==> src/rtl/store_buffer.sv <==
// -----------------------------------------------------------------------------
// store_buffer
//
// Write-side companion to the read-only, word-addressed data memory. Stores
// from the datapath go into a small in-order FIFO. They are drained one at a
// time over a registered valid/acknowledge write port. Loads can optionally
// look up the pending stores, so they never see stale memory.
//
// Build option:
//   STORE_FWD_EN  When defined, ld_hit/ld_data forward the youngest pending
//                 store whose word address matches ld_addr[15:1]. When
//                 undefined, both outputs are tied to 0, no comparators are
//                 built, and software must wait for empty=1 before a
//                 dependent load.
//
// Parameters:
//   DEPTH   number of FIFO entries (power of two, >= 2)
//   PTR_W   pointer width, must equal log2(DEPTH)
//
// Ports:
//   clk        single clock, rising edge
//   rst        asynchronous, active-high reset
//   st_valid   store request valid
//   st_ready   store can be accepted (buffer not full)
//   st_addr    store byte address; bit 0 ignored
//   st_data    store data
//   mem_we     registered write request to data memory
//   mem_addr   registered word address of the write
//   mem_wdata  registered write data
//   mem_ack    memory accepted the write this cycle (ignored while mem_we=0)
//   ld_addr    load byte address for the forwarding lookup
//   ld_hit     a pending store matches ld_addr[15:1] (combinational)
//   ld_data    forwarded data, 0 when ld_hit=0 (combinational)
//   empty      no pending stores and no write in flight
// -----------------------------------------------------------------------------
module store_buffer #(
    parameter int DEPTH = 4,
    parameter int PTR_W = 2
) (
    input  logic        clk,
    input  logic        rst,
    input  logic        st_valid,
    output logic        st_ready,
    input  logic [15:0] st_addr,
    input  logic [15:0] st_data,
    output logic        mem_we,
    output logic [14:0] mem_addr,
    output logic [15:0] mem_wdata,
    input  logic        mem_ack,
    input  logic [15:0] ld_addr,
    output logic        ld_hit,
    output logic [15:0] ld_data,
    output logic        empty
);

    localparam int               CNT_W    = PTR_W + 1;
    localparam logic [CNT_W-1:0] FULL_CNT = CNT_W'(DEPTH);

    typedef enum logic {
        IDLE,
        WRITE
    } state_t;

    state_t           state_q, state_d;

    // FIFO storage: word address and data per entry
    logic [14:0]      ent_addr_q [DEPTH];
    logic [15:0]      ent_data_q [DEPTH];

    logic [PTR_W-1:0] wr_ptr_q, wr_ptr_d;
    logic [PTR_W-1:0] rd_ptr_q, rd_ptr_d;
    logic [CNT_W-1:0] count_q, count_d;

    logic             mem_we_q, mem_we_d;
    logic [14:0]      mem_addr_q, mem_addr_d;
    logic [15:0]      mem_wdata_q, mem_wdata_d;

    logic             push;
    logic             pop;

    // Entry that becomes the write head after this edge
    logic [PTR_W-1:0] head_ptr;
    logic [CNT_W-1:0] remain;
    logic [14:0]      head_addr;
    logic [15:0]      head_data;

    // Bits intentionally not consumed by the logic
    logic             unused_bits;
    assign unused_bits = ^{st_addr[0], ld_addr};

    // -------------------------------------------------------------------------
    // Handshakes
    // -------------------------------------------------------------------------
    // The full decision uses only the registered count. A pop in the same
    // cycle does not open a slot until the next cycle.
    assign st_ready = (count_q != FULL_CNT);
    assign push     = st_valid && st_ready;
    assign pop      = mem_we_q && mem_ack;

    assign empty     = (count_q == '0) && !mem_we_q;
    assign mem_we    = mem_we_q;
    assign mem_addr  = mem_addr_q;
    assign mem_wdata = mem_wdata_q;

    // -------------------------------------------------------------------------
    // Pointer and occupancy update
    // -------------------------------------------------------------------------
    // NOTE: every variable driven in an always_comb gets a default on entry,
    // so no path leaves it unassigned and no latch is inferred.
    always_comb begin
        wr_ptr_d = wr_ptr_q;
        rd_ptr_d = rd_ptr_q;
        count_d  = count_q;

        if (push) begin
            wr_ptr_d = wr_ptr_q + PTR_W'(1);
        end
        if (pop) begin
            rd_ptr_d = rd_ptr_q + PTR_W'(1);
        end

        case ({push, pop})
            2'b10:   count_d = count_q + CNT_W'(1);
            2'b01:   count_d = count_q - CNT_W'(1);
            default: count_d = count_q;
        endcase
    end

    // -------------------------------------------------------------------------
    // Next write head
    // -------------------------------------------------------------------------
    // After a pop, the head moves to the next entry. If no stored entry is
    // left and a store is accepted in this same cycle, that store becomes the
    // head straight from the input. This gives one-cycle latency from an
    // empty buffer and avoids a bubble between back-to-back writes.
    always_comb begin
        head_ptr = pop ? rd_ptr_q + PTR_W'(1) : rd_ptr_q;
        remain   = pop ? count_q - CNT_W'(1) : count_q;

        if (remain != '0) begin
            head_addr = ent_addr_q[head_ptr];
            head_data = ent_data_q[head_ptr];
        end else begin
            head_addr = st_addr[15:1];
            head_data = st_data;
        end
    end

    // -------------------------------------------------------------------------
    // Drain FSM
    // -------------------------------------------------------------------------
    always_comb begin
        state_d     = state_q;
        mem_we_d    = mem_we_q;
        mem_addr_d  = mem_addr_q;
        mem_wdata_d = mem_wdata_q;

        case (state_q)
            IDLE: begin
                // count_d includes a store accepted this cycle
                if (count_d != '0) begin
                    state_d     = WRITE;
                    mem_we_d    = 1'b1;
                    mem_addr_d  = head_addr;
                    mem_wdata_d = head_data;
                end
            end

            WRITE: begin
                // Hold the request stable until the memory acknowledges it
                if (pop) begin
                    if (count_d != '0) begin
                        mem_addr_d  = head_addr;
                        mem_wdata_d = head_data;
                    end else begin
                        mem_we_d = 1'b0;
                        state_d  = IDLE;
                    end
                end
            end

            default: begin
                state_d  = IDLE;
                mem_we_d = 1'b0;
            end
        endcase
    end

    // -------------------------------------------------------------------------
    // Control state
    // -------------------------------------------------------------------------
    // NOTE: sequential state uses non-blocking assignments, so every register
    // samples the pre-edge values and process ordering does not matter.
    always_ff @(posedge clk or posedge rst) begin
        if (rst) begin
            state_q     <= IDLE;
            wr_ptr_q    <= '0;
            rd_ptr_q    <= '0;
            count_q     <= '0;
            mem_we_q    <= 1'b0;
            mem_addr_q  <= '0;
            mem_wdata_q <= '0;
        end else begin
            state_q     <= state_d;
            wr_ptr_q    <= wr_ptr_d;
            rd_ptr_q    <= rd_ptr_d;
            count_q     <= count_d;
            mem_we_q    <= mem_we_d;
            mem_addr_q  <= mem_addr_d;
            mem_wdata_q <= mem_wdata_d;
        end
    end

    // NOTE: the entry storage is deliberately not reset. An entry is only
    // meaningful while the pointers and count mark it as pending, and those
    // are reset.
    always_ff @(posedge clk) begin
        if (push) begin
            ent_addr_q[wr_ptr_q] <= st_addr[15:1];
            ent_data_q[wr_ptr_q] <= st_data;
        end
    end

    // -------------------------------------------------------------------------
    // Load forwarding
    // -------------------------------------------------------------------------
`ifdef STORE_FWD_EN
    // Walk the entries from oldest (rd_ptr) to youngest. A later match
    // overrides an earlier one, so the youngest matching store wins. Only
    // registered entries are searched; a store being accepted this cycle is
    // not.
    always_comb begin
        ld_hit  = 1'b0;
        ld_data = '0;
        for (int i = 0; i < DEPTH; i++) begin
            if ((CNT_W'(i) < count_q) &&
                (ent_addr_q[rd_ptr_q + PTR_W'(i)] == ld_addr[15:1])) begin
                ld_hit  = 1'b1;
                ld_data = ent_data_q[rd_ptr_q + PTR_W'(i)];
            end
        end
    end
`else
    assign ld_hit  = 1'b0;
    assign ld_data = '0;
`endif

endmodule

==> config.mk <==
export PLATFORM = asap7
export DESIGN_NAME = store_buffer
export DESIGN_NICKNAME = d
export VERILOG_FILES = /design/src/rtl/store_buffer.sv
export SDC_FILE = /design/constraint.sdc
export NUM_CORES = 1
export LEC_CHECK = 0
export BUFFER_PORTS_ARGS = -buffer_cell BUFx2_ASAP7_75t_R
export CORE_AREA = 1 1 18.8 17.3
export CORNER = BC
export DETAILED_ROUTE_END_ITERATION = 8
export DIE_AREA = 0 0 19.8 18.3
export PLACE_DENSITY = 0.71
export SLEW_MARGIN = 20
export SYNTH_ARGS = -nofsm -noshare
export SYNTH_HDL_FRONTEND = slang
export SYNTH_SLANG_ARGS = --single-unit
==> constraint.sdc <==
# times in ps, capacitances in fF
create_clock -name clk -period 380 [get_ports clk]
set_input_delay 57 -clock clk [delete_from_list [all_inputs] [get_ports clk]]
set_output_delay 57 -clock clk [all_outputs]
set_load 1 [all_outputs]
==> asap7_excerpts/config.mk <==
# Excerpt of asap7/config.mk
# A value set with ?= is a default, which the design's own settings replace.
export DONT_USE_CELLS          = *x1p*_ASAP7* *xp*_ASAP7*
export DONT_USE_CELLS          += SDF* ICG*
export MIN_ROUTING_LAYER       ?= M2
export MIN_CLK_ROUTING_LAYER   ?= M4
export MAX_ROUTING_LAYER       ?= M7
==> asap7_excerpts/tech.lef <==
# Excerpt of asap7/lef/asap7_tech_1x_201209.lef
LAYER M1
  TYPE ROUTING ;
  DIRECTION VERTICAL ;
  PITCH 0.036 ;
  WIDTH 0.018 ;
END M1
LAYER M2
  TYPE ROUTING ;
  DIRECTION HORIZONTAL ;
  WIDTH 0.018 ;
  PITCH 0.045 0.036 ;
END M2
LAYER M3
  TYPE ROUTING ;
  DIRECTION VERTICAL ;
  PITCH 0.036 ;
  WIDTH 0.018 ;
END M3
LAYER M4
  TYPE ROUTING ;
  DIRECTION HORIZONTAL ;
  PITCH 0.048 ;
  WIDTH 0.024 ;
END M4
LAYER M5
  TYPE ROUTING ;
  DIRECTION VERTICAL ;
  PITCH 0.048 ;
  WIDTH 0.024 ;
END M5
LAYER M6
  TYPE ROUTING ;
  DIRECTION HORIZONTAL ;
  PITCH 0.064 ;
  WIDTH 0.032 ;
END M6
LAYER M7
  TYPE ROUTING ;
  DIRECTION VERTICAL ;
  PITCH 0.064 ;
  WIDTH 0.032 ;
  TYPE ROUTING ;
  DIRECTION VERTICAL ;
END M7
# Excerpt of asap7/lef/asap7sc7p5t_28_R_1x_220121a.lef
SITE asap7sc7p5t
  CLASS CORE ;
  SIZE 0.054 BY 0.270 ;
END asap7sc7p5t
==> asap7_excerpts/setRC.tcl <==
# Excerpt of asap7/setRC.tcl
# Resistance in kohm and capacitance in fF, per um of wire. Final timing uses extracted values instead.
set_layer_rc -layer M2 -resistance 4.62311E-02 -capacitance 1.84542E-01
set_layer_rc -layer M3 -resistance 3.63251E-02 -capacitance 1.53955E-01
set_layer_rc -layer M4 -resistance 2.03083E-02 -capacitance 1.89434E-01
set_layer_rc -layer M5 -resistance 1.93005E-02 -capacitance 1.71593E-01
set_layer_rc -layer M6 -resistance 1.18619E-02 -capacitance 1.76146E-01
set_layer_rc -layer M7 -resistance 1.25311E-02 -capacitance 1.47030E-01
set_wire_rc -signal -resistance 3.23151E-02 -capacitance 1.73323E-01
set_wire_rc -clock -resistance 5.13971E-02 -capacitance 1.44549E-01
==> asap7_excerpts/cells.lib <==
/* An excerpt, not the whole library; the values are those that the flow read. Cells: for some kinds
   of gate, the type with the most instances after synthesis. It also covers part of the worst setup
   path after layout. Delay tables are given for some arcs of that path. Units and nominal
   conditions, the same in each file, are given once. Other cells, attributes and tables are
   omitted. */
/* asap7/lib/NLDM/asap7sc7p5t_AO_RVT_FF_nldm_211120.lib.gz */
library (asap7sc7p5t_AO_RVT_FF_nldm_211120) {
  delay_model : table_lookup;
  capacitive_load_unit (1,ff);
  leakage_power_unit : "1pW";
  time_unit : "1ps";
  voltage_unit : "1V";
  nom_temperature : 0;
  nom_voltage : 0.77;
  operating_conditions (PVT_0P77V_0C) {
    process : 1;
    temperature : 0;
    voltage : 0.77;
  }
  cell (AO21x1_ASAP7_75t_R) {
    area : 0.08748;
    leakage_power () {
      value : 82.0151;
    }
    pin (Y) {
      direction : output;
      function : "(A1 * A2) + (B)";
      max_capacitance : 46.08;
    }
    pin (A1) {
      direction : input;
      capacitance : 0.620008;
      rise_capacitance : 0.620008;
      fall_capacitance : 0.611597;
    }
    pin (A2) {
      direction : input;
      capacitance : 0.634173;
      rise_capacitance : 0.634173;
      fall_capacitance : 0.634001;
    }
    pin (B) {
      direction : input;
      capacitance : 0.634463;
      rise_capacitance : 0.626818;
      fall_capacitance : 0.634463;
    }
  }
}
/* asap7/lib/NLDM/asap7sc7p5t_INVBUF_RVT_FF_nldm_220122.lib.gz */
library (asap7sc7p5t_INVBUF_RVT_FF_nldm_211120) {
  cell (BUFx2_ASAP7_75t_R) {
    area : 0.0729;
    leakage_power () {
      value : 86.9786;
    }
    pin (Y) {
      direction : output;
      function : "A";
      max_capacitance : 92.16;
    }
    pin (A) {
      direction : input;
      capacitance : 0.577042;
      rise_capacitance : 0.577042;
      fall_capacitance : 0.576706;
    }
  }
}
/* asap7/lib/NLDM/asap7sc7p5t_OA_RVT_FF_nldm_211120.lib.gz */
library (asap7sc7p5t_OA_RVT_FF_nldm_211120) {
  lu_table_template (delay_template_7x7_x1) {
    variable_1 : input_net_transition;
    variable_2 : total_output_net_capacitance;
  }
  cell (OA21x2_ASAP7_75t_R) {
    area : 0.10206;
    pin (Y) {
      direction : output;
      function : "(A1 * B) + (A2 * B)";
      max_capacitance : 92.16;
      timing () {
        related_pin : "A1";
        timing_sense : positive_unate;
        timing_type : combinational;
        cell_rise (delay_template_7x7_x1) {
          index_1 ("5, 10, 20, 40, 80, 160, 320");
          index_2 ("1.44, 2.88, 5.76, 11.52, 23.04, 46.08, 92.16");
          values ( \
            "15.7801, 18.3333, 22.7067, 30.6648, 46.0091, 76.4574, 137.218", \
            "17.2546, 19.8084, 24.1784, 32.1385, 47.4927, 77.9388, 138.706", \
            "20.0816, 22.6091, 26.9702, 34.9336, 50.287, 80.7305, 141.501", \
            "24.225, 26.8158, 31.2289, 39.2793, 54.6635, 85.1009, 145.87", \
            "29.7245, 32.3504, 36.7253, 44.8101, 60.2376, 90.7811, 151.581", \
            "36.7667, 39.6099, 44.1351, 52.1451, 67.4722, 97.9856, 158.933", \
            "45.6464, 48.9037, 53.8097, 61.9531, 77.3175, 107.738, 168.625" \
          );
        }
      }
    }
    pin (A1) {
      direction : input;
      capacitance : 0.618357;
      rise_capacitance : 0.61012;
      fall_capacitance : 0.618357;
    }
    pin (A2) {
      direction : input;
      capacitance : 0.64849;
      rise_capacitance : 0.64849;
      fall_capacitance : 0.648421;
    }
    pin (B) {
      direction : input;
      capacitance : 0.636321;
      rise_capacitance : 0.636321;
      fall_capacitance : 0.629252;
    }
  }
}
/* asap7/lib/NLDM/asap7sc7p5t_SEQ_RVT_FF_nldm_220123.lib */
library (asap7sc7p5t_SEQ_RVT_FF_nldm_220123) {
  lu_table_template (delay_template_7x7) {
    variable_1 : input_net_transition;
    variable_2 : total_output_net_capacitance;
  }
  cell (DFFASRHQNx1_ASAP7_75t_R) {
    area : 0.37908;
    pin (QN) {
      direction : output;
      function : "IQN";
      max_capacitance : 46.08;
      timing () {
        related_pin : "CLK";
        timing_sense : non_unate;
        timing_type : rising_edge;
        cell_rise (delay_template_7x7) {
          index_1 ("5, 10, 20, 40, 80, 160, 320");
          index_2 ("0.72, 1.44, 2.88, 5.76, 11.52, 23.04, 46.08");
          values ( \
            "36.9439, 40.4758, 46.3054, 55.9834, 72.4464, 103.23, 163.707", \
            "38.459, 42.001, 47.8334, 57.5094, 74.0094, 104.727, 165.441", \
            "41.1668, 44.7092, 50.5411, 60.2201, 76.7139, 107.432, 168.159", \
            "45.1073, 48.6359, 54.4694, 64.1477, 80.6348, 111.372, 172.001", \
            "50.24, 53.786, 59.6159, 69.2883, 85.7843, 116.456, 177.253", \
            "56.9003, 60.432, 66.263, 75.9417, 92.3965, 123.158, 183.723", \
            "64.9872, 68.507, 74.3301, 83.9773, 100.474, 131.281, 191.669" \
          );
        }
      }
    }
    pin (CLK) {
      direction : input;
      capacitance : 0.503152;
      rise_capacitance : 0.503152;
      fall_capacitance : 0.502958;
    }
    pin (D) {
      direction : input;
      capacitance : 0.623429;
      rise_capacitance : 0.623429;
      fall_capacitance : 0.620511;
    }
    pin (RESETN) {
      direction : input;
      capacitance : 0.802909;
      rise_capacitance : 0.802909;
      fall_capacitance : 0.800303;
    }
    pin (SETN) {
      direction : input;
      capacitance : 1.16446;
      rise_capacitance : 1.16211;
      fall_capacitance : 1.16446;
    }
    ff (IQN,IQNN) {
      clear : "!SETN";
      clocked_on : "CLK";
      next_state : "!D";
      preset : "!RESETN";
    }
  }
  cell (DFFHQNx1_ASAP7_75t_R) {
    area : 0.2916;
    leakage_power () {
      value : 150.698;
    }
    pin (QN) {
      direction : output;
      function : "IQN";
      max_capacitance : 46.08;
    }
    pin (CLK) {
      direction : input;
      capacitance : 0.52201;
      rise_capacitance : 0.517449;
      fall_capacitance : 0.52201;
    }
    pin (D) {
      direction : input;
      capacitance : 0.62135;
      rise_capacitance : 0.62135;
      fall_capacitance : 0.619256;
    }
    ff (IQN,IQNN) {
      clocked_on : "CLK";
      next_state : "!D";
    }
  }
}
-- The excerpt's cells in the synthesized netlist
- instances and area (library cell ; number ; total area (um^2)):
    DFFHQNx1 ; 124 ; 36.158
    AO21x1 ; 120 ; 10.498
    BUFx2 ; 96 ; 6.998
    OA21x2 ; 61 ; 6.226
    DFFASRHQNx1 ; 40 ; 15.163
    other types (35) ; 547 ; 62.767
    all cells ; 988 ; 137.810

-- Slew, load and delay along the final worst setup path
Loads are pin plus wire capacitance. Wire resistance can move a delay away from a plain table lookup.
- path type: register -> register
- launch clock arrival: 63.9 ps
- arcs (library cell ; pins ; transitions ; input wire delay (ps) ; input transition (ps) ; load (fF) ; cell delay (ps) ; arrival at the output (ps)):
    DFFASRHQNx1 ; CLK -> QN ; rise -> rise ; 0.0 ; 14.1 ; 2.75 ; 48.3 ; 112.2
    BUFx6f ; A -> Y ; rise -> rise ; 0.2 ; 26.8 ; 67.81 ; 37.5 ; 150.0
    OA21x2 ; A1 -> Y ; rise -> rise ; 10.7 ; 87.0 ; 0.75 ; 29.1 ; 189.7
    AO21x2 ; A2 -> Y ; rise -> rise ; 0.1 ; 8.7 ; 16.44 ; 35.3 ; 225.1
    NOR2x2 ; A -> Y ; rise -> fall ; 1.5 ; 56.9 ; 43.17 ; 69.1 ; 295.6
    OA221x2 ; A2 -> Y ; fall -> fall ; 8.3 ; 128.3 ; 0.67 ; 55.2 ; 359.1
- arrival time: 359.1 ps
- required time: 436.6 ps
- slack: 77.5 ps

==> results.cfg <==
[synth]
unique_cell_type_count_in_the_yosys_netlist = 40
synth_warnings = 1
synth.largest_area_cell = DFFHQNx1
synth_top_cell_area_share = 0.2624
synth_most_common_cell = DFFHQNx1
syn_area_um2 = 137.8
synthCells = 988
synth_area_leaders = DFFHQNx1 26%, DFFASRHQNx1 11%, AO21x1 7.6%, OR4x1 5.8%, BUFx2 5.1%
async_flop_share = 0.2439
postSynth.topFlopCell = DFFHQNx1
register_bit_total_from_synthesis = 164
synth.yosys.seq_area_share = 0.3724
yosys-top-cells-count = 124 x DFFHQNx1, 120 x AO21x1, 96 x BUFx2, 80 x NOR2x1, 78 x OR4x1
avgSynthCellArea_um2 = 0.1395

[place]
dp_hpwl_mm = 1.764
placement.io_buffers = 68
place_worst_setup_slack_ps = 65.54
place_congestion = 0.5431

[layout]
area.growth.synth_to_final_pct = 6.020
layout-drive-gt1-share = 0.3253
n_fill_cell = 1417
antenna-diode-count = 0
fin_util = 0.5076
final_net_count = 1078

[die]
floorplan.initialDensity = 0.4788
io_pins = 103
die_height_um = 18.30
floorplan.core_area_um2 = 287.8
floorplan.die_area_um2 = 362.3
die_w_um = 19.80
placement_rows = 60

[sta]
smallest_setup_slack_after_layout_ps = 77.47
tightest_slew_ps = 194.4
layout_worst_path_cycle_share = 0.7961
achievable-frequency_mhz = 3305
worst_clock_skew_ps = 4.122
final.setup.tns_ps = 0
fin_max_slew_vios = 0
fin_crit_ps = 302.5
timing.final.hold_violations = 0
setup_violations = 0
worst_slew_margin_rel = 0.3924
rsz0062_at_grt = false

[setup_path]
r2r_end = mem_addr[8]
worst-path-max-fanout = 86
critical_path.startpoint_type = flop
critical_path_class = flop to flop
worst_r2r_path_cells = 5
worst-endpoint-arrival_ps = 359
r2r-start = mem_we
cp-end-kind = flop
worst_ep_required_time_ps = 437
setup.reg_to_reg.worst_slack_ps = 77

[global_routing]
grt_pass1_vias = 8825
track_usage = 0.09900
grt_max_degree = 87
grt_pass1_wl_mm = 4.640
gr_overflow_total = 0

[flow_run]
max_cap_violations = 0

[clock_tree]
postCtsHoldBufs = 0
clock-sinks = 164
cts_inserted_buffers = 17
worst_setup_hold_path_clk_slew_ps = 15
clock_tree_from_tritoncts = done
clock_tree.htree_level_count = 4
cts_post_setup_buffers_inserted = 0
cts-root-to-sink-buffers = 2
cts_resized = 0
clk_root_buffer_cell = BUFx4
clk-insertion-delay-late_ps = 64

[route]
drt_iter0_markers = 230
route.detailed.drc = 0
routed_wl_mm = 2.986
ant_nets = 0
drt-vias-per-instance = 8.466
avgRoutedWirePerCell_um = 2.576
firstDrtPassIters = 4
vias_after_detailed_routing = 9812

[hold_path]
min_path_cells = 2
hp-start = st_data[3]
hold_end = ent_data_q[1][3]
worst_hold_path_type = input port to flop

[pwr]
power.leakage_nw = 80.64
p_total_mw = 4.241
p_per_area_nw_per_um2 = 29030
power.ir.vdd_worst_v = 0.008573

[status]
status = completed
## logic make-up (layout without fill, tap and decap cells)
group           Yosys count  after routing  synth area share
compound gates          331            331            0.3152
flops                   164            164            0.3724
buf+inv                 175            171           0.09173
simple gates            310            310            0.2129
xor+xnor                  6              6          0.007194
other cells               2             57         0.0006348
## state kept, by name, indices dropped and copies added (netlist names)
name	flops
count_q	3
ent_addr_q	60
ent_data_q	64
mem_addr	15
mem_wdata	16
mem_we	1
rd_ptr_q	2
state_q	1
wr_ptr_q	2
## area by class of cell
class                           instances  area [µm²]  share of cell area
Clock buffer                           21       4.228             0.02894
Clock inverter                         11       1.298            0.008881
Inverter                               48       2.202             0.01507
Multi-Input combinational cell        647       73.80              0.5051
Sequential cell                       164       51.32              0.3513
Tap cell                              120       3.499             0.02395
Tie cell                               57       2.493             0.01706
Timing Repair Buffer                   91       7.261             0.04970
## cells in the final DEF (no fill, tap or decap), types with 2 or more instances in the layout
master	instances
OAI21x1	2
AO21x1	120
AOI211x1	12
INVx1	44
INVx6	3
BUFx3	18
NOR2x1	80
NAND2x1	46
XNOR2x1	2
INVx4	5
OR4x1	78
AND3x2	2
AND2x2	6
OA211x2	45
OR2x2	20
TIELOx1	17
INVx2	2
TIEHIx1	40
AO211x2	18
AO31x2	19
BUFx10	16
INVx5	2
INVx3	2
AND3x1	10
DFFHQNx1	124
AND4x1	58
BUFx6f	5
OR3x1	4
AOI22x1	2
OR3x2	2
BUFx2	69
XNOR2x2	4
OAI22x1	19
DFFASRHQNx1	40
OA21x2	61
OA221x2	30
## where the power goes
part           switching (mW)  internal (mW)
Clock                   0.283          0.332
Sequential              0.270           1.24
Combinational            1.04           1.08
## stage by stage
step           hold slack (ps)  std cells  cell area (µm²)
2_1_floorplan            36.90       1043            140.2
3_3_place_gp             37.87       1127            140.6
3_5_place_dp             38.35       1127            140.6
4_1_cts                  9.776       1159            146.1
5_1_grt                  8.375       1159            146.1
6_report                 10.99       1159            146.1
## worst max path at each step
stage | slack [ps] | from | cells past startpoint | endpoint
floorplan | 173 | mem_ack | 8 | mem_wdata[5]
global placement | 66 | mem_ack | 6 | mem_addr[7]
detailed placement | 66 | mem_ack | 6 | mem_addr[8]
CTS | 85 | mem_we | 5 | mem_addr[8]
global route | 66 | mem_we | 5 | mem_addr[8]
finish | 77 | mem_we | 5 | mem_addr[8]
## worst max-delay path: stages, from the launching register on
cell,delay (ps)
DFFASRHQNx1,48
BUFx6f,38
OA21x2,29
AO21x2,35
NOR2x2,69
OA221x2,55
## per-layer routing
layer  wire length, µm  up-vias  global-route usage
M7                   0        -                   0
M6                   0        0                   0
M5                  58        0             0.02030
M4                 326       65             0.02767
M3                1435      675              0.1937
M2                1164     5457              0.2428
M1                   -     3615                   -
Note: power is estimated with default switching activity, not from simulation.
